`src/rtl/g5_apblink_pkg.sv`:
```
// Shared constants and types for the APBLink requester arbiter.
package g5_apblink_pkg;

    localparam int ADDR_W = 26;
    localparam int DATA_W = 32;
    localparam int STRB_W = 4;
    localparam int CNT_W  = 16;

    typedef enum logic [1:0] {
        ST_IDLE   = 2'd0,
        ST_SETUP  = 2'd1,
        ST_ACCESS = 2'd2,
        ST_DRAIN  = 2'd3
    } state_e;

    // One requester's command payload as forwarded downstream.
    typedef struct packed {
        logic              write;
        logic [STRB_W-1:0] strb;
        logic [ADDR_W-1:0] addr;
        logic [DATA_W-1:0] wdata;
    } apb_cmd_t;

    // True whenever a downstream transfer is owned by some requester.
    function automatic logic is_active(state_e s);
        return s != ST_IDLE;
    endfunction

endpackage

```
`src/rtl/g5_apblink_arb_if.sv`:
```
// Bus bundle between the requesters, the arbiter and the APBLink master.
// slave: the arbiter's view. master: the surrounding system's view.
interface g5_apblink_arb_if #(parameter int NREQ = 2);
    import g5_apblink_pkg::*;

    // Requester side, packed per requester (requester i in slice i).
    logic [NREQ-1:0]        s_psel;
    logic [NREQ-1:0]        s_penable;
    logic [NREQ-1:0]        s_pwrite;
    logic [STRB_W*NREQ-1:0] s_pstrb;
    logic [ADDR_W*NREQ-1:0] s_paddr;
    logic [DATA_W*NREQ-1:0] s_pwdata;
    logic [DATA_W*NREQ-1:0] s_prdata;
    logic [NREQ-1:0]        s_pready;
    logic [NREQ-1:0]        s_pslverr;

    // Downstream side toward the APBLink master.
    logic                   m_psel;
    logic                   m_penable;
    logic                   m_pwrite;
    logic [STRB_W-1:0]      m_pstrb;
    logic [ADDR_W-1:0]      m_paddr;
    logic [DATA_W-1:0]      m_pwdata;
    logic [DATA_W-1:0]      m_prdata;
    logic                   m_pready;
    logic                   m_pslverr;

    modport slave (
        input  s_psel, s_penable, s_pwrite, s_pstrb, s_paddr, s_pwdata,
        output s_prdata, s_pready, s_pslverr,
        output m_psel, m_penable, m_pwrite, m_pstrb, m_paddr, m_pwdata,
        input  m_prdata, m_pready, m_pslverr
    );

    modport master (
        output s_psel, s_penable, s_pwrite, s_pstrb, s_paddr, s_pwdata,
        input  s_prdata, s_pready, s_pslverr,
        input  m_psel, m_penable, m_pwrite, m_pstrb, m_paddr, m_pwdata,
        output m_prdata, m_pready, m_pslverr
    );

endinterface

```
`src/rtl/g5_apblink_arb_rr.sv`:
```
// Combinational round-robin picker: the first requester found when searching
// upward from (last + 1) mod NREQ wins; the result is one-hot or zero.
module g5_rr_arb #(
    parameter int  NREQ  = 2,
    localparam int IDX_W = $clog2(NREQ)
) (
    input  logic [NREQ-1:0]  req,
    input  logic [IDX_W-1:0] last,
    output logic [NREQ-1:0]  winner
);

    logic found;

    // Walk the candidates in priority order and keep the first requester.
    always_comb begin
        // NOTE: every combinational output gets a default first so no latch is inferred.
        winner = '0;
        found  = 1'b0;
        for (int k = 1; k <= NREQ; k++) begin
            for (int i = 0; i < NREQ; i++) begin
                if (!found && req[i] && (i == (int'(last) + k) % NREQ)) begin
                    winner[i] = 1'b1;
                    found     = 1'b1;
                end
            end
        end
    end

endmodule

```
`src/rtl/g5_apblink_arb.sv`:
```
// Arbitrates NREQ APB requesters onto one APBLink master port with
// round-robin fairness and an ACCESS-phase timeout that answers the
// requester with an error and then drains the stuck downstream transfer.
module g5_apblink_arb
    import g5_apblink_pkg::*;
#(
    parameter int NREQ    = 2,
    parameter int TIMEOUT = 1024
) (
    input  logic             pclk,
    input  logic             preset_b,
    g5_apblink_arb_if.slave  bus,
    output logic [NREQ-1:0]  grant,
    output logic             busy,
    output logic             to_pulse
);

    localparam int                IDX_W    = $clog2(NREQ);
    localparam logic [CNT_W-1:0]  CNT_LAST = CNT_W'(TIMEOUT - 1);

    state_e            state_q, state_d;
    logic [NREQ-1:0]   grant_q, grant_d;
    logic [IDX_W-1:0]  last_q, last_d;
    logic [CNT_W-1:0]  cnt_q, cnt_d;
    logic [NREQ-1:0]   winner;
    logic [IDX_W-1:0]  winner_idx;
    apb_cmd_t          cmd;
    logic              tmo_hit;
    logic              s_penable_unused;

    // Requester-side PENABLE carries no information the arbiter needs.
    assign s_penable_unused = ^bus.s_penable;

    g5_rr_arb #(.NREQ(NREQ)) u_rr (
        .req    (bus.s_psel),
        .last   (last_q),
        .winner (winner)
    );

    // Convert the one-hot winner into the index remembered as last winner.
    always_comb begin
        winner_idx = '0;
        for (int i = 0; i < NREQ; i++) begin
            if (winner[i]) winner_idx = IDX_W'(i);
        end
    end

    // Select the granted requester's payload (zero when nobody is granted).
    always_comb begin
        cmd = '0;
        for (int i = 0; i < NREQ; i++) begin
            if (grant_q[i]) begin
                cmd.write = cmd.write | bus.s_pwrite[i];
                cmd.strb  = cmd.strb  | bus.s_pstrb[i*STRB_W +: STRB_W];
                cmd.addr  = cmd.addr  | bus.s_paddr[i*ADDR_W +: ADDR_W];
                cmd.wdata = cmd.wdata | bus.s_pwdata[i*DATA_W +: DATA_W];
            end
        end
    end

    assign tmo_hit = (cnt_q == CNT_LAST);

    // State, grant, last winner and ACCESS cycle counter registers.
    always_ff @(posedge pclk or negedge preset_b) begin
        if (!preset_b) begin
            state_q <= ST_IDLE;
            grant_q <= '0;
            last_q  <= IDX_W'(NREQ - 1);
            cnt_q   <= '0;
        end else begin
            // NOTE: sequential state uses non-blocking assignments so every flop samples pre-edge values.
            state_q <= state_d;
            grant_q <= grant_d;
            last_q  <= last_d;
            cnt_q   <= cnt_d;
        end
    end

    // Next-state logic: arbitrate in IDLE, count in ACCESS, wait out DRAIN.
    always_comb begin
        state_d = state_q;
        grant_d = grant_q;
        last_d  = last_q;
        cnt_d   = cnt_q;
        unique case (state_q)
            ST_IDLE: begin
                grant_d = '0;
                cnt_d   = '0;
                if (|bus.s_psel) begin
                    grant_d = winner;
                    last_d  = winner_idx;
                    state_d = ST_SETUP;
                end
            end
            ST_SETUP: begin
                cnt_d   = '0;
                state_d = ST_ACCESS;
            end
            ST_ACCESS: begin
                cnt_d = cnt_q + 1'b1;
                // A ready in the timeout cycle is a normal completion.
                if (bus.m_pready) begin
                    state_d = ST_IDLE;
                    grant_d = '0;
                    cnt_d   = '0;
                end else if (tmo_hit) begin
                    state_d = ST_DRAIN;
                end
            end
            ST_DRAIN: begin
                if (bus.m_pready) begin
                    state_d = ST_IDLE;
                    grant_d = '0;
                    cnt_d   = '0;
                end
            end
            default: state_d = ST_IDLE;
        endcase
    end

    // Downstream drive and the granted requester's completion response.
    always_comb begin
        bus.m_psel    = 1'b0;
        bus.m_penable = 1'b0;
        bus.m_pwrite  = 1'b0;
        bus.m_pstrb   = '0;
        bus.m_paddr   = '0;
        bus.m_pwdata  = '0;
        bus.s_pready  = '0;
        bus.s_pslverr = '0;
        bus.s_prdata  = '0;
        to_pulse      = 1'b0;

        if (is_active(state_q)) begin
            bus.m_psel    = 1'b1;
            bus.m_penable = (state_q == ST_ACCESS) || (state_q == ST_DRAIN);
            bus.m_pwrite  = cmd.write;
            bus.m_pstrb   = cmd.strb;
            bus.m_paddr   = cmd.addr;
            bus.m_pwdata  = cmd.wdata;
        end

        // DRAIN answers nobody: its response was already replaced by the timeout error.
        if ((state_q == ST_ACCESS) && (bus.m_pready || tmo_hit)) begin
            for (int i = 0; i < NREQ; i++) begin
                if (grant_q[i]) begin
                    bus.s_pready[i]  = 1'b1;
                    bus.s_pslverr[i] = bus.m_pready ? bus.m_pslverr : 1'b1;
                    bus.s_prdata[i*DATA_W +: DATA_W] = bus.m_pready ? bus.m_prdata : '0;
                end
            end
            to_pulse = !bus.m_pready;
        end
    end

    assign grant = grant_q;
    assign busy  = is_active(state_q);

endmodule

```
`src/flat_wrapper.sv`:
```
// flat-port wrapper written by rule: the top's interface ports become plain ports
module g5_apblink_arb_flat import g5_apblink_pkg::*;
#(
    parameter int NREQ    = 2,
    parameter int TIMEOUT = 1024
)
  (pclk, preset_b, grant, busy, to_pulse, bus_s_psel, bus_s_penable, bus_s_pwrite, bus_s_pstrb, bus_s_paddr, bus_s_pwdata, bus_s_prdata, bus_s_pready, bus_s_pslverr, bus_m_psel, bus_m_penable, bus_m_pwrite, bus_m_pstrb, bus_m_paddr, bus_m_pwdata, bus_m_prdata, bus_m_pready, bus_m_pslverr);
  g5_apblink_arb_if #(.NREQ(NREQ)) bus_i ();
  input  logic pclk;
  input  logic preset_b;
  output logic [NREQ-1:0] grant;
  output logic busy;
  output logic to_pulse;
  input wire logic [$bits(bus_i.s_psel)-1:0] bus_s_psel;
  input wire logic [$bits(bus_i.s_penable)-1:0] bus_s_penable;
  input wire logic [$bits(bus_i.s_pwrite)-1:0] bus_s_pwrite;
  input wire logic [$bits(bus_i.s_pstrb)-1:0] bus_s_pstrb;
  input wire logic [$bits(bus_i.s_paddr)-1:0] bus_s_paddr;
  input wire logic [$bits(bus_i.s_pwdata)-1:0] bus_s_pwdata;
  output wire logic [$bits(bus_i.s_prdata)-1:0] bus_s_prdata;
  output wire logic [$bits(bus_i.s_pready)-1:0] bus_s_pready;
  output wire logic [$bits(bus_i.s_pslverr)-1:0] bus_s_pslverr;
  output wire logic [$bits(bus_i.m_psel)-1:0] bus_m_psel;
  output wire logic [$bits(bus_i.m_penable)-1:0] bus_m_penable;
  output wire logic [$bits(bus_i.m_pwrite)-1:0] bus_m_pwrite;
  output wire logic [$bits(bus_i.m_pstrb)-1:0] bus_m_pstrb;
  output wire logic [$bits(bus_i.m_paddr)-1:0] bus_m_paddr;
  output wire logic [$bits(bus_i.m_pwdata)-1:0] bus_m_pwdata;
  input wire logic [$bits(bus_i.m_prdata)-1:0] bus_m_prdata;
  input wire logic [$bits(bus_i.m_pready)-1:0] bus_m_pready;
  input wire logic [$bits(bus_i.m_pslverr)-1:0] bus_m_pslverr;
  assign bus_i.s_psel = bus_s_psel;
  assign bus_i.s_penable = bus_s_penable;
  assign bus_i.s_pwrite = bus_s_pwrite;
  assign bus_i.s_pstrb = bus_s_pstrb;
  assign bus_i.s_paddr = bus_s_paddr;
  assign bus_i.s_pwdata = bus_s_pwdata;
  assign bus_s_prdata = bus_i.s_prdata;
  assign bus_s_pready = bus_i.s_pready;
  assign bus_s_pslverr = bus_i.s_pslverr;
  assign bus_m_psel = bus_i.m_psel;
  assign bus_m_penable = bus_i.m_penable;
  assign bus_m_pwrite = bus_i.m_pwrite;
  assign bus_m_pstrb = bus_i.m_pstrb;
  assign bus_m_paddr = bus_i.m_paddr;
  assign bus_m_pwdata = bus_i.m_pwdata;
  assign bus_i.m_prdata = bus_m_prdata;
  assign bus_i.m_pready = bus_m_pready;
  assign bus_i.m_pslverr = bus_m_pslverr;
  g5_apblink_arb #(.NREQ(NREQ), .TIMEOUT(TIMEOUT)) u_core (.pclk(pclk), .preset_b(preset_b), .bus(bus_i), .grant(grant), .busy(busy), .to_pulse(to_pulse));
endmodule
```
`config.mk`:
```
export PLATFORM = ihp-sg13g2
export DESIGN_NAME = g5_apblink_arb_flat
export DESIGN_NICKNAME = d
export VERILOG_FILES = /design/src/rtl/g5_apblink_pkg.sv /design/src/rtl/g5_apblink_arb_if.sv /design/src/rtl/g5_apblink_arb_rr.sv /design/src/rtl/g5_apblink_arb.sv /design/src/flat_wrapper.sv
export SDC_FILE = /design/constraint.sdc
export NUM_CORES = 1
export LEC_CHECK = 0
export ABC_AREA = 1
export ABC_CLOCK_PERIOD_IN_PS = 1800
export BUFFER_PORTS_ARGS = -buffer_cell sg13g2_buf_2
export CORE_UTILIZATION = 39
export CTS_CLUSTER_SIZE = 8
export DETAILED_ROUTE_END_ITERATION = 10
export PLACE_DENSITY = 0.82
export SLEW_MARGIN = 10
export SYNTH_ARGS = -nofsm -noshare
export SYNTH_HDL_FRONTEND = slang
export SYNTH_HIERARCHICAL = 1
export SYNTH_SLANG_ARGS = --single-unit
```
`constraint.sdc`:
```
create_clock -name pclk -period 1.8 [get_ports pclk]
set_input_delay 0.27 -clock pclk [delete_from_list [all_inputs] [get_ports pclk]]
set_output_delay 0.27 -clock pclk [all_outputs]
set_load 0.02 [all_outputs]
```
Yosys cells after proc, flatten, opt, wreduce, memory -nomap -nowiden
Index checks and enable logic that the tools add are counted.

Bits of input ports: 166. Word-level logic and storage cells: 85. Register bits after elaboration: 21.

Reductions and logical operators: 25. Eq/ne operators: 10. Bitwise operators: 6. Add/sub/neg operators: 3. Muxes and demuxes: 37.

Operators by type and width (number): $mux 32 (4); $mux 63 (2); $logic_not 32->1 (2); $mux 64 (1); $pmux 16 s3 (1); $mux 16 (2); $or 32x32->32 (1); $mux 26 (1); $or 26x26->26 (1); $add 16x1->16 const B (1); $eq 16x10->1 const B (1); $mux 1 (16); $mux 2 (7); $logic_and 1x1->1 (8); $pmux 2 s4 (1); $reduce_or 2->1 (3); $eq 2x2->1 const A (2); $eq 2x2->1 const B (2); $logic_not 1->1 (4); $mux 4 (1); $ne 2x1->1 const B (2); $or 4x4->4 (1); $pmux 2 s2 (1); $reduce_and 2->1 (2); other kinds (10) (14).

Depth between registers and ports, before layout
Gate-level depths: netlist (run 1).

Depth after elaboration: 19. Gate-level depth with buffers: 10.

By module
The synthesis (run 1) kept the hierarchy.

By module, submodules not included: g5_apblink_arb (sequential area each 1028.8 um^2, cells each 464, area an instance 4588.6 um^2, instances 1); g5_rr_arb (sequential area each 0.0 um^2, cells each 5, area an instance 54.4 um^2, instances 1).

Least setup slack after synthesis (run 1)
No wires, ideal clock.

Path kind: register to output. Start point: reg u_core.cnt_q[0]. End point: out bus_s_prdata[35]. Required time: 1530 ps. Cell stages (with the launch flop): 11. Slack: 326 ps. Arrival: 1204 ps. Cells stage by stage: dfrbpq_1 -> nand3_1 -> nor3_2 -> nand4_1 -> nor2b_1 -> nand4_1 -> nand2_1 -> nand4_1 -> buf_4 -> buf_8 -> nor2_1.

Cells in the longest elaborated chain, start to end: 4.

Ends and longest elaborated chain: start, declared (RTL line g5_apblink_arb.sv:24) `logic [CNT_W-1:0] cnt_q, cnt_d;`; start signal, assigned (RTL line g5_apblink_arb.sv:75) `cnt_q <= cnt_d;`; $eq 16x10->1 (RTL line g5_apblink_arb.sv:61) `assign tmo_hit = (cnt_q == CNT_LAST);`; $logic_or 1x1->1 (RTL line g5_apblink_arb.sv:144) `if ((state_q == ST_ACCESS) && (bus.m_pready || tmo_hit)) begin`; $logic_and 1x1->1 (RTL line g5_apblink_arb.sv:144); $mux 64 (RTL line g5_apblink_arb.sv:144); end, declared (RTL line flat_wrapper.sv:20) `output wire logic [$bits(bus_i.s_prdata)-1:0] bus_s_prdata;`.

Every way passes these cells.

Worst setup path after layout (run 1)
Start point: reg u_core.cnt_q[2]. End point: out bus_s_prdata[23].

Same word-level chain as after synthesis.

==> flow_metrics.env, run 1 <==
export IMPL_via_count=4627
export IMPL_clkTransAtPathRegs_ps=50
export IMPL_synth_top_cell_by_area="nand2_1"
export IMPL_pin_count=303
export IMPL_clk_latency_ps=190
export IMPL_synth_top_area_share_pct=26.9
export IMPL_path_max_fanout=8
export IMPL_slew_viol_final=0
export IMPL_synth_ff_type="dfrbpq_1"
export IMPL_tightest_slew_ps=340
export IMPL_crit_start="u_core/cnt_q[2]"
export IMPL_cts_max_level=2
export IMPL_grt_remaining_overflow=0
export IMPL_synth_nets=635
export IMPL_syn2layout_area_growth_pct=78.7
export IMPL_grt_usage_pct=12.8
export IMPL_finalPower_mw=3.05
export IMPL_cts_sinks=21
export IMPL_core_area_um2=11500
export IMPL_ant_nets=0
export IMPL_drt_iter0_markers=494
export IMPL_crit_end="bus_s_prdata[23]"
export IMPL_rr_worst_depth=18
export IMPL_place_port_buffers=300
export IMPL_finalSetupViolCount=68
export IMPL_root_buffer="buf_4"
export IMPL_drv_fanout=0
export IMPL_die_x_um=144
export IMPL_synth_comb_area_leader="simple AND/OR/NAND/NOR gates"
export IMPL_grt_max_degree=9
export IMPL_timing_rr_end="u_core/cnt_q[6]"
export IMPL_rr_startpoint="u_core/cnt_q[2]"
export IMPL_cap_viol_max_count=0
export IMPL_grt_pass1_vias=4078
export IMPL_placed_cells=789
export IMPL_final_period_utilization_pct=110
export IMPL_vias_per_cell=5.67
export IMPL_post_synth_top_count_cell="nand2_1"
export IMPL_yosysUniqueCellTypes=25
export IMPL_synth_mux_area_share_pct=0
export IMPL_worstPathRequired_ps=1530
export IMPL_hp_class="input port to async pin"
export IMPL_cts_buffers_inserted=5
export IMPL_power_density_nw_per_um2=368
export IMPL_gp_congestion=0.652
export IMPL_peakVddDrop_mv=8.63
export IMPL_cp_arrival_ps=1710
export IMPL_seq_area_frac_synth_pct=22.2
export IMPL_max_slew_margin_pct=86.4
export IMPL_syn_avg_cell_area_um2=9.90
export IMPL_drive_above_1_share_pct=47.2
export IMPL_wl_per_cell_um=27.9
export IMPL_criticalPathCategory="flop to primary output"
export IMPL_finClkSkew_ps=7.43
export IMPL_syn_area_um2=4640
export IMPL_die_area_um2=20800
export IMPL_finalHoldViolCount=0
export IMPL_synthCells=469
export IMPL_routed_wl_um=22800
export IMPL_failed_checks="negative setup slack"
export IMPL_synthSimpleGateAreaFrac_pct=48.3
export IMPL_synth_common_cells="nand2_1 (172), nor2_1 (83), a21oi_1 (71)"
export IMPL_leakagePower_nw=274
export IMPL_holdBufCountCts=0
export IMPL_endpoint_kind="primary output"
export IMPL_setup_slack_ps=-176
export IMPL_cts_tree="done"
export IMPL_finalNonFillerCells=816
export IMPL_yosys_warnings=5
export IMPL_status="finished with violations"
export IMPL_rows=28
export IMPL_clockBufferDepth=2
export IMPL_worst_r2r_setup_slack_ps=170
export IMPL_antenna_found_initial=0
export IMPL_max_freq_mhz=506
export IMPL_fin_hold_ws_ps=311
export IMPL_cp_start_kind="flop"
export IMPL_synthXorXnorAreaFrac_pct=0.313
export IMPL_die_h_um=144
export IMPL_grt_pass1_wl_um=30300
export IMPL_grt_setup_unrepaired="yes"
export IMPL_place_hpwl_um=17700
export IMPL_ys_ff_latch=21
export IMPL_taps=0
export IMPL_first_pass_iters=5
export IMPL_initial_core_util_pct=40.4
export IMPL_ys_top_cells_by_area="nand2_1 (27%), dfrbpq_1 (22%), a21oi_1 (14%), nor2_1 (13%), buf_1 (4.2%)"
export IMPL_final_min_clock_period_ps=1980
export IMPL_antenna_cells=0
export IMPL_drc=0
export IMPL_synth_compound_area_share_pct=17.0
export IMPL_num_nets_final=981
==> report_power, final <==
part           switching, mW  internal, mW  total (mW)
logic                   1.33         0.752        2.08
clock network          0.107         0.107       0.215
registers             0.0422         0.715       0.757
total                   1.48          1.57        3.05
==> through the flow <==
step / setup slack (ps) / TNS [ps] / utilization, % / cell area, um^2
after detailed placement: 71.2 / 0 / 64.6 / 7420
final: -176 / -8370 / 72.3 / 8300
after global placement: 118 / 0 / 64.6 / 7420
after floorplan: 326 / 0 / - / 4640
after global routing: -348 / -20250 / 72.3 / 8300
after CTS: -49.4 / -2120 / 68.4 / 7850
==> worst max-delay path, cell delays in order (launching register included) <==
cell      delay, ps
dfrbpq_2        200
nand3_1          90
nor3_2          110
buf_1            90
nand4_1          90
nor2b_1         100
nand4_1         180
nand2_1          80
nand4_1         100
buf_4           150
buf_8           100
nor2_1           80
buf_2           130
==> layout make-up <==
type	instances	area [um^2]
repair buffers	375	3790
multi-input cells	378	3180
fillers	556	3180
flip-flops and latches	21	1040
inverters	34	200
clock buffers	5	72.6
clock inverters	3	16.3
==> state kept, by name, indices dropped and copies added, names as in the netlist <==
signal,flops
u_core/cnt_q,16
u_core/grant,2
u_core/state_q,2
u_core/last_q,1
==> worst min path at each step <==
stage,cells after the start,end,from,slack (ps)
finish,1,u_core/cnt_q[8],preset_b,310
CTS,1,u_core/cnt_q[8],preset_b,310
detailed placement,2,u_core/last_q,u_core/last_q,300
global route,1,u_core/cnt_q[8],preset_b,300
global placement,2,u_core/cnt_q[13],u_core/cnt_q[13],290
floorplan,2,u_core/cnt_q[3],u_core/cnt_q[3],280
==> cell families after synthesis <==
family                    count (synthesis)
AOI/OAI and AO/OA                        85
xor gates and xnor gates                  1
DFF                                      21
buffers and inverters                    70
and+or+nand+nor                         292
==> metal layers <==
layer | vias to the layer above | GRT usage, % | routed length [um]
Metal5 | - | 0 | 34
Metal4 | 4 | 0.372 | 1700
Metal3 | 310 | 20.5 | 10300
Metal2 | 2130 | 31.7 | 10800
Metal1 | 2183 | - | -
==> layout by cell type, fill, tap and decap left out, types with 3 or more instances in the layout <==
cell / synthesis / final
a21oi_1: 71 / 71
buf_1: 27 / 56
buf_2: 1 / 285
buf_4: 2 / 8
buf_8: 6 / 30
dfrbpq_1: 21 / 16
dfrbpq_2: 0 / 5
inv_1: 31 / 33
nand2_1: 172 / 171
nand2_2: 2 / 3
nand3_1: 7 / 7
nand4_1: 7 / 7
nor2_1: 83 / 46
nor2_2: 3 / 40
nor3_1: 9 / 9
nor3_2: 3 / 3
o21ai_1: 11 / 11
==> repair_timing <==
action | CTS | global route
resized for setup | 39 | 59
pin swaps | 4 | 7
setup buffers | 23 | 3
setup endpoints to repair | 65 | 71
Power figures use the tool's default switching activity.
==> inputs of run 2 (changes only) <==
--- a/config.mk
+++ b/config.mk
@@ -6,8 +6,8 @@
 export NUM_CORES = 1
 export LEC_CHECK = 0
 export ABC_AREA = 1
-export ABC_CLOCK_PERIOD_IN_PS = 1800
 export BUFFER_PORTS_ARGS = -buffer_cell sg13g2_buf_2
+export CORE_ASPECT_RATIO = 0.5
 export CORE_UTILIZATION = 39
 export CTS_CLUSTER_SIZE = 8
 export DETAILED_ROUTE_END_ITERATION = 10
==> flow_metrics.env, run 2 (synthesis gave the netlist of run 1 again) <==
export IMPL_max_freq_mhz=527
export IMPL_grt_usage_pct=13.0
export IMPL_largest_reg_flops=16
export IMPL_routed_wl_um=23100
export IMPL_criticalPathCategory="flop to primary output"
export IMPL_max_slew_margin_pct=87.9
export IMPL_gp_congestion=0.668
export IMPL_antenna_cells=0
export IMPL_finalPower_mw=3.19
export IMPL_holdPathStages=2
export IMPL_crit_start="u_core/cnt_q[2]"
export IMPL_pin_count=303
export IMPL_clkTransAtPathRegs_ps=30
export IMPL_cap_viol_max_count=0
export IMPL_finalHoldViolCount=0
export IMPL_grt_pass1_vias=4161
export IMPL_final_period_utilization_pct=105
export IMPL_num_nets_final=983
export IMPL_failed_checks="negative setup slack"
export IMPL_cts_sinks=21
export IMPL_power_frac_seq_pct=23.8
export IMPL_path_max_fanout=8
export IMPL_fillCellCount=581
export IMPL_metal4_usage_pct=0.110
export IMPL_worstPathRequired_ps=1530
export IMPL_place_port_buffers=300
export IMPL_setup_tns_ps=-3080
export IMPL_wl_metal2_um=12000
export IMPL_clockBufferDepth=2
export IMPL_layout_commonest_cell="buf_2"
export IMPL_netSwitchingFraction_pct=47.4
export IMPL_antenna_found_initial=0
export IMPL_leakagePower_nw=272
export IMPL_taps=0
export IMPL_initial_core_util_pct=40.0
export IMPL_vias_per_cell=5.65
export IMPL_crit_chain="nand3_1, nor3_2, nand4_1, nor2b_2, nand4_1, nand2_1, nand4_1, buf_4, nor2_1, buf_2"
export IMPL_finClkSkew_ps=2.59
export IMPL_cp_start_kind="flop"
export IMPL_place_hpwl_um=18300
export IMPL_power_density_nw_per_um2=380
export IMPL_grt_setup_unrepaired="yes"
export IMPL_cts_buffers_inserted=5
export IMPL_die_x_um=189
export IMPL_status="finished with violations"
export IMPL_grt_use_metal2_pct=34.8
export IMPL_peakVddDrop_mv=13.7
export IMPL_drv_fanout=0
export IMPL_die_h_um=112
export IMPL_first_pass_iters=5
export IMPL_drive_above_1_share_pct=49.1
export IMPL_holdBufCountCts=0
export IMPL_finalSetupViolCount=65
export IMPL_register_area_um2=1040
export IMPL_drt_iter0_markers=360
export IMPL_finish_utilization_pct=72.4
export IMPL_mostFrequentLayoutCells="buf_2 (284), nand2_1 (171), a21oi_1 (71)"
export IMPL_die_area_um2=21200
export IMPL_grt_pass1_wl_um=31100
export IMPL_dp_slack_ps=91.2
export IMPL_rr_worst_depth=18
export IMPL_cp_slowest_cell="dfrbpq_2"
export IMPL_cp_common_cell="nand4_1"
export IMPL_clk_latency_ps=140
export IMPL_hp_class="flop to flop"
export IMPL_wl_per_cell_um=28.2
export IMPL_slew_viol_final=0
export IMPL_final_min_clock_period_ps=1900
export IMPL_cts_max_level=2
export IMPL_setup_slack_ps=-97.3
export IMPL_top_register="u_core/cnt_q"
export IMPL_use_metal3_pct=19.4
export IMPL_grt_remaining_overflow=0
export IMPL_tightest_slew_ps=303
export IMPL_switchingPower_mw=1.51
export IMPL_root_buffer="buf_8"
export IMPL_p_comb_share_pct=65.6
export IMPL_busiest_layer="Metal2"
export IMPL_endpoint_kind="primary output"
export IMPL_wl_metal4_um=1690
export IMPL_p_int_mw=1.68
export IMPL_rr_startpoint="u_core/cnt_q[2]"
export IMPL_cts_tree="done"
export IMPL_cp_arrival_ps=1630
export IMPL_grt_max_degree=9
export IMPL_ant_nets=0
export IMPL_dr_wl_metal3_um=9350
export IMPL_syn2layout_area_growth_pct=81.1
export IMPL_rows=20
export IMPL_min_delay_start="u_core/last_q"
export IMPL_clockPowerShare_pct=10.5
export IMPL_cp_slowest_stage_delay_ps=200
export IMPL_multi_input_area_um2=3240
export IMPL_via_count=4620
export IMPL_core_area_um2=11600
export IMPL_drc=0
run 2: worst max-delay path, delay by kind of cell, from the launching register on:
family	cells	cell delay [ps]
and+or+nand+nor	8	970
buffers and inverters	2	310
DFF	1	200
run 2: layout make-up:
| class | count | share of cell area (%) |
|---|---|---|
| multi-input cells | 378 | 38.6 |
| repair buffers | 377 | 45.1 |
| inverters | 34 | 2.42 |
| clock buffers | 5 | 1.40 |
| flip-flops and latches | 21 | 12.3 |
| clock inverters | 3 | 0.194 |
run 2: final timing paths:
check	to	slack [ps]
worst min-delay path	u_core/last_q	310
worst min register to register	u_core/last_q	310
max in group asynchronous	u_core/cnt_q[7]	1140
worst max-delay path	bus_s_prdata[8]	-100
worst max register to register	u_core/cnt_q[10]	90
min in group asynchronous	u_core/cnt_q[15]	360
run 2: power groups by stage:
stage	Sequential [mW]	Clock [mW]	Combinational, mW
final	0.761	0.336	2.09
after global placement	0.765	0	1.94
after detailed placement	0.767	0	1.97
after global routing	0.771	0.359	2.27
after floorplan	0.759	0	1.12
after CTS	0.763	0.333	1.98
run 2: metal layers:
metal | vias up | share of wire [%]
Metal5 | - | 0.039
Metal4 | 2 | 7.3
Metal3 | 286 | 41
Metal2 | 2141 | 52
Metal1 | 2191 | -
run 2: timing repair:
item	in CTS	in global routing
gates resized for setup	15	99
setup buffers	23	6
endpoints found under the setup margin	60	73
pin swaps	3	9
run 2: per-stage QoR:
step	instances	hold slack [ps]	instance area [um^2]
CTS	821	312	7760
global route	818	348	8410
detailed placement	790	303	7420
finish	818	314	8410
floorplan	469	279	4640
global placement	790	291	7420
==> inputs of run 3 (changes only) <==
--- a/config.mk
+++ b/config.mk
@@ -9,6 +9,7 @@
 export BUFFER_PORTS_ARGS = -buffer_cell sg13g2_buf_2
 export CORE_ASPECT_RATIO = 0.5
 export CORE_UTILIZATION = 39
+export CTS_BUF_LIST = sg13g2_buf_16
 export CTS_CLUSTER_SIZE = 8
 export DETAILED_ROUTE_END_ITERATION = 10
 export PLACE_DENSITY = 0.82
==> flow_metrics.env, run 3 (synthesis gave the netlist of run 1 again) <==
export IMPL_status="finished with violations"
export IMPL_failed_checks="negative setup slack"
export IMPL_place_area_um2=7420
export IMPL_grt_pass1_wl_um=32300
export IMPL_drv_fanout=0
export IMPL_clockPowerShare_pct=16.4
export IMPL_die_h_um=112
export IMPL_tightest_slew_ps=299
export IMPL_leakagePower_nw=270
export IMPL_register_area_um2=1040
export IMPL_p_int_mw=1.88
export IMPL_final_min_clock_period_ps=2090
export IMPL_setup_tns_ps=-14510
export IMPL_cap_viol_max_count=0
export IMPL_cp_common_cell="nand4_1"
export IMPL_wl_per_cell_um=28.1
export IMPL_pin_count=303
export IMPL_num_nets_final=995
export IMPL_antenna_found_initial=0
export IMPL_antenna_cells=0
export IMPL_top_register="u_core/cnt_q"
export IMPL_setup_slack_ps=-291
export IMPL_clk_latency_ps=130
export IMPL_via_count=4628
export IMPL_endpoint_kind="primary output"
export IMPL_rr_worst_depth=19
export IMPL_worstPathRequired_ps=1530
export IMPL_criticalPathCategory="flop to primary output"
export IMPL_crit_start="u_core/cnt_q[5]"
export IMPL_place_port_buffers=300
export IMPL_die_area_um2=21200
export IMPL_netSwitchingFraction_pct=45.1
export IMPL_cts_sinks=21
export IMPL_switchingPower_mw=1.54
export IMPL_routed_wl_um=23300
export IMPL_rows=20
export IMPL_rr_startpoint="u_core/cnt_q[5]"
export IMPL_finClkSkew_ps=1.27
export IMPL_cp_arrival_ps=1820
export IMPL_die_x_um=189
export IMPL_cts_buffers_inserted=5
export IMPL_gp_congestion=0.668
export IMPL_layout_commonest_cell="buf_2"
export IMPL_initial_core_util_pct=40.0
export IMPL_first_pass_iters=4
export IMPL_drive_above_1_share_pct=48.4
export IMPL_max_freq_mhz=478
export IMPL_cp_slowest_stage_delay_ps=210
export IMPL_cts_tree="done"
export IMPL_power_frac_seq_pct=22.3
export IMPL_crit_chain="inv_1, nor3_2, buf_1, nand4_1, nor2b_2, nand4_1, nand2_1, nand4_1, buf_4, nor2_1, buf_2"
export IMPL_cp_slowest_cell="dfrbpq_2"
export IMPL_largest_reg_flops=16
export IMPL_final_period_utilization_pct=116
export IMPL_power_density_nw_per_um2=400
export IMPL_cp_start_kind="flop"
export IMPL_cts_max_level=2
export IMPL_finalSetupViolCount=68
export IMPL_grt_setup_unrepaired="yes"
export IMPL_ant_nets=0
export IMPL_grt_remaining_overflow=0
export IMPL_root_buffer="buf_16"
export IMPL_timing_rr_end="u_core/cnt_q[6]"
export IMPL_crit_end="bus_s_prdata[8]"
export IMPL_finalNonFillerCells=830
export IMPL_vias_per_cell=5.58
export IMPL_syn2layout_area_growth_pct=84.4
export IMPL_place_hpwl_um=18300
export IMPL_grt_pass1_vias=4275
export IMPL_p_comb_share_pct=61.2
export IMPL_max_slew_margin_pct=88.1
export IMPL_drc=0
export IMPL_mostFrequentLayoutCells="buf_2 (288), nand2_1 (171), buf_1 (71), a21oi_1 (71), nor2_2 (56)"
export IMPL_worst_r2r_setup_slack_ps=20
export IMPL_clkTransAtPathRegs_ps=20
export IMPL_peakVddDrop_mv=13.6
export IMPL_multi_input_area_um2=3250
export IMPL_hp_class="flop to flop"
export IMPL_path_max_fanout=8
export IMPL_finalHoldViolCount=0
export IMPL_placed_cells=790
export IMPL_slew_viol_final=0
export IMPL_drt_iter0_markers=427
export IMPL_clockBufferDepth=2
export IMPL_taps=0
export IMPL_grt_max_degree=9
export IMPL_fillCellCount=552
export IMPL_core_area_um2=11600
export IMPL_fin_area_um2=8560
export IMPL_grt_usage_pct=13.5
==> run 3: changes by cell type in the layout (fill, tap and decap cells not counted) <==
cell / before / now
and2_1: 2 / 1
and2_2: 0 / 1
buf_1: 59 / 71
inv_1: 31 / 32
buf_8: 37 / 27
buf_16: 0 / 6
inv_4: 2 / 1
buf_2: 284 / 288
==> run 3: worst min path at each step <==
| stage | start | end | depth (start not counted) |
|---|---|---|---|
| floorplan | u_core/cnt_q[3] | u_core/cnt_q[3] | 2 |
| global placement | u_core/cnt_q[3] | u_core/cnt_q[3] | 2 |
| detailed placement | u_core/cnt_q[3] | u_core/cnt_q[3] | 2 |
| CTS | u_core/cnt_q[13] | u_core/cnt_q[13] | 2 |
| global route | u_core/cnt_q[13] | u_core/cnt_q[13] | 2 |
| finish | u_core/last_q | u_core/last_q | 2 |
==> run 3: stage by stage <==
step	hold slack (ps)	power (mW)	setup WS (ps)	utilization [%]
after floorplan	279	1.88	326	-
after global placement	291	2.71	129	63.9
after detailed placement	303	2.74	91.2	63.9
after CTS	305	3.33	-25.2	70.5
after global routing	335	3.63	-349	73.8
final	315	3.42	-291	73.8
==> run 3: final cells by class <==
cell class | count | area share [%]
timing repair buffer | 389 | 44.8
inverter | 34 | 2.31
sequential | 21 | 12.1
multi-input combinational | 378 | 37.9
clock buffer | 5 | 2.65
clock inverter | 3 | 0.191
==> run 3: layer usage <==
layer	vias up	track usage (%)	part of all wire, %	wire length [um]
Metal5	-	0	0.28	66
Metal3	272	19.9	40	9410
Metal2	2140	36.2	51	11800
Metal4	10	0.286	8.6	2000
Metal1	2206	-	-	-
==> run 3: power by group through the flow <==
stage          combinational [mW]  sequential [mW]  clock [mW]
3_3_place_gp                 1.94            0.765           0
4_1_cts                      2.01            0.762       0.558
3_5_place_dp                 1.97            0.767           0
2_1_floorplan                1.12            0.759           0
6_report                     2.09            0.764       0.563
5_1_grt                      2.27            0.775       0.588
==> run 3: worst max-delay path, delay by kind of cell (launching register included) <==
kind | cells | cell delay [ps]
simple gates | 7 | 980
buf+inv | 4 | 490
flops | 1 | 210
==> run 3: repair_timing <==
item / in CTS / in global routing
hold buffers: 0 / 0
setup buffers: 43 / 5
pin swaps: 5 / 8
gates resized for setup: 46 / 64
setup endpoints to repair: 64 / 74
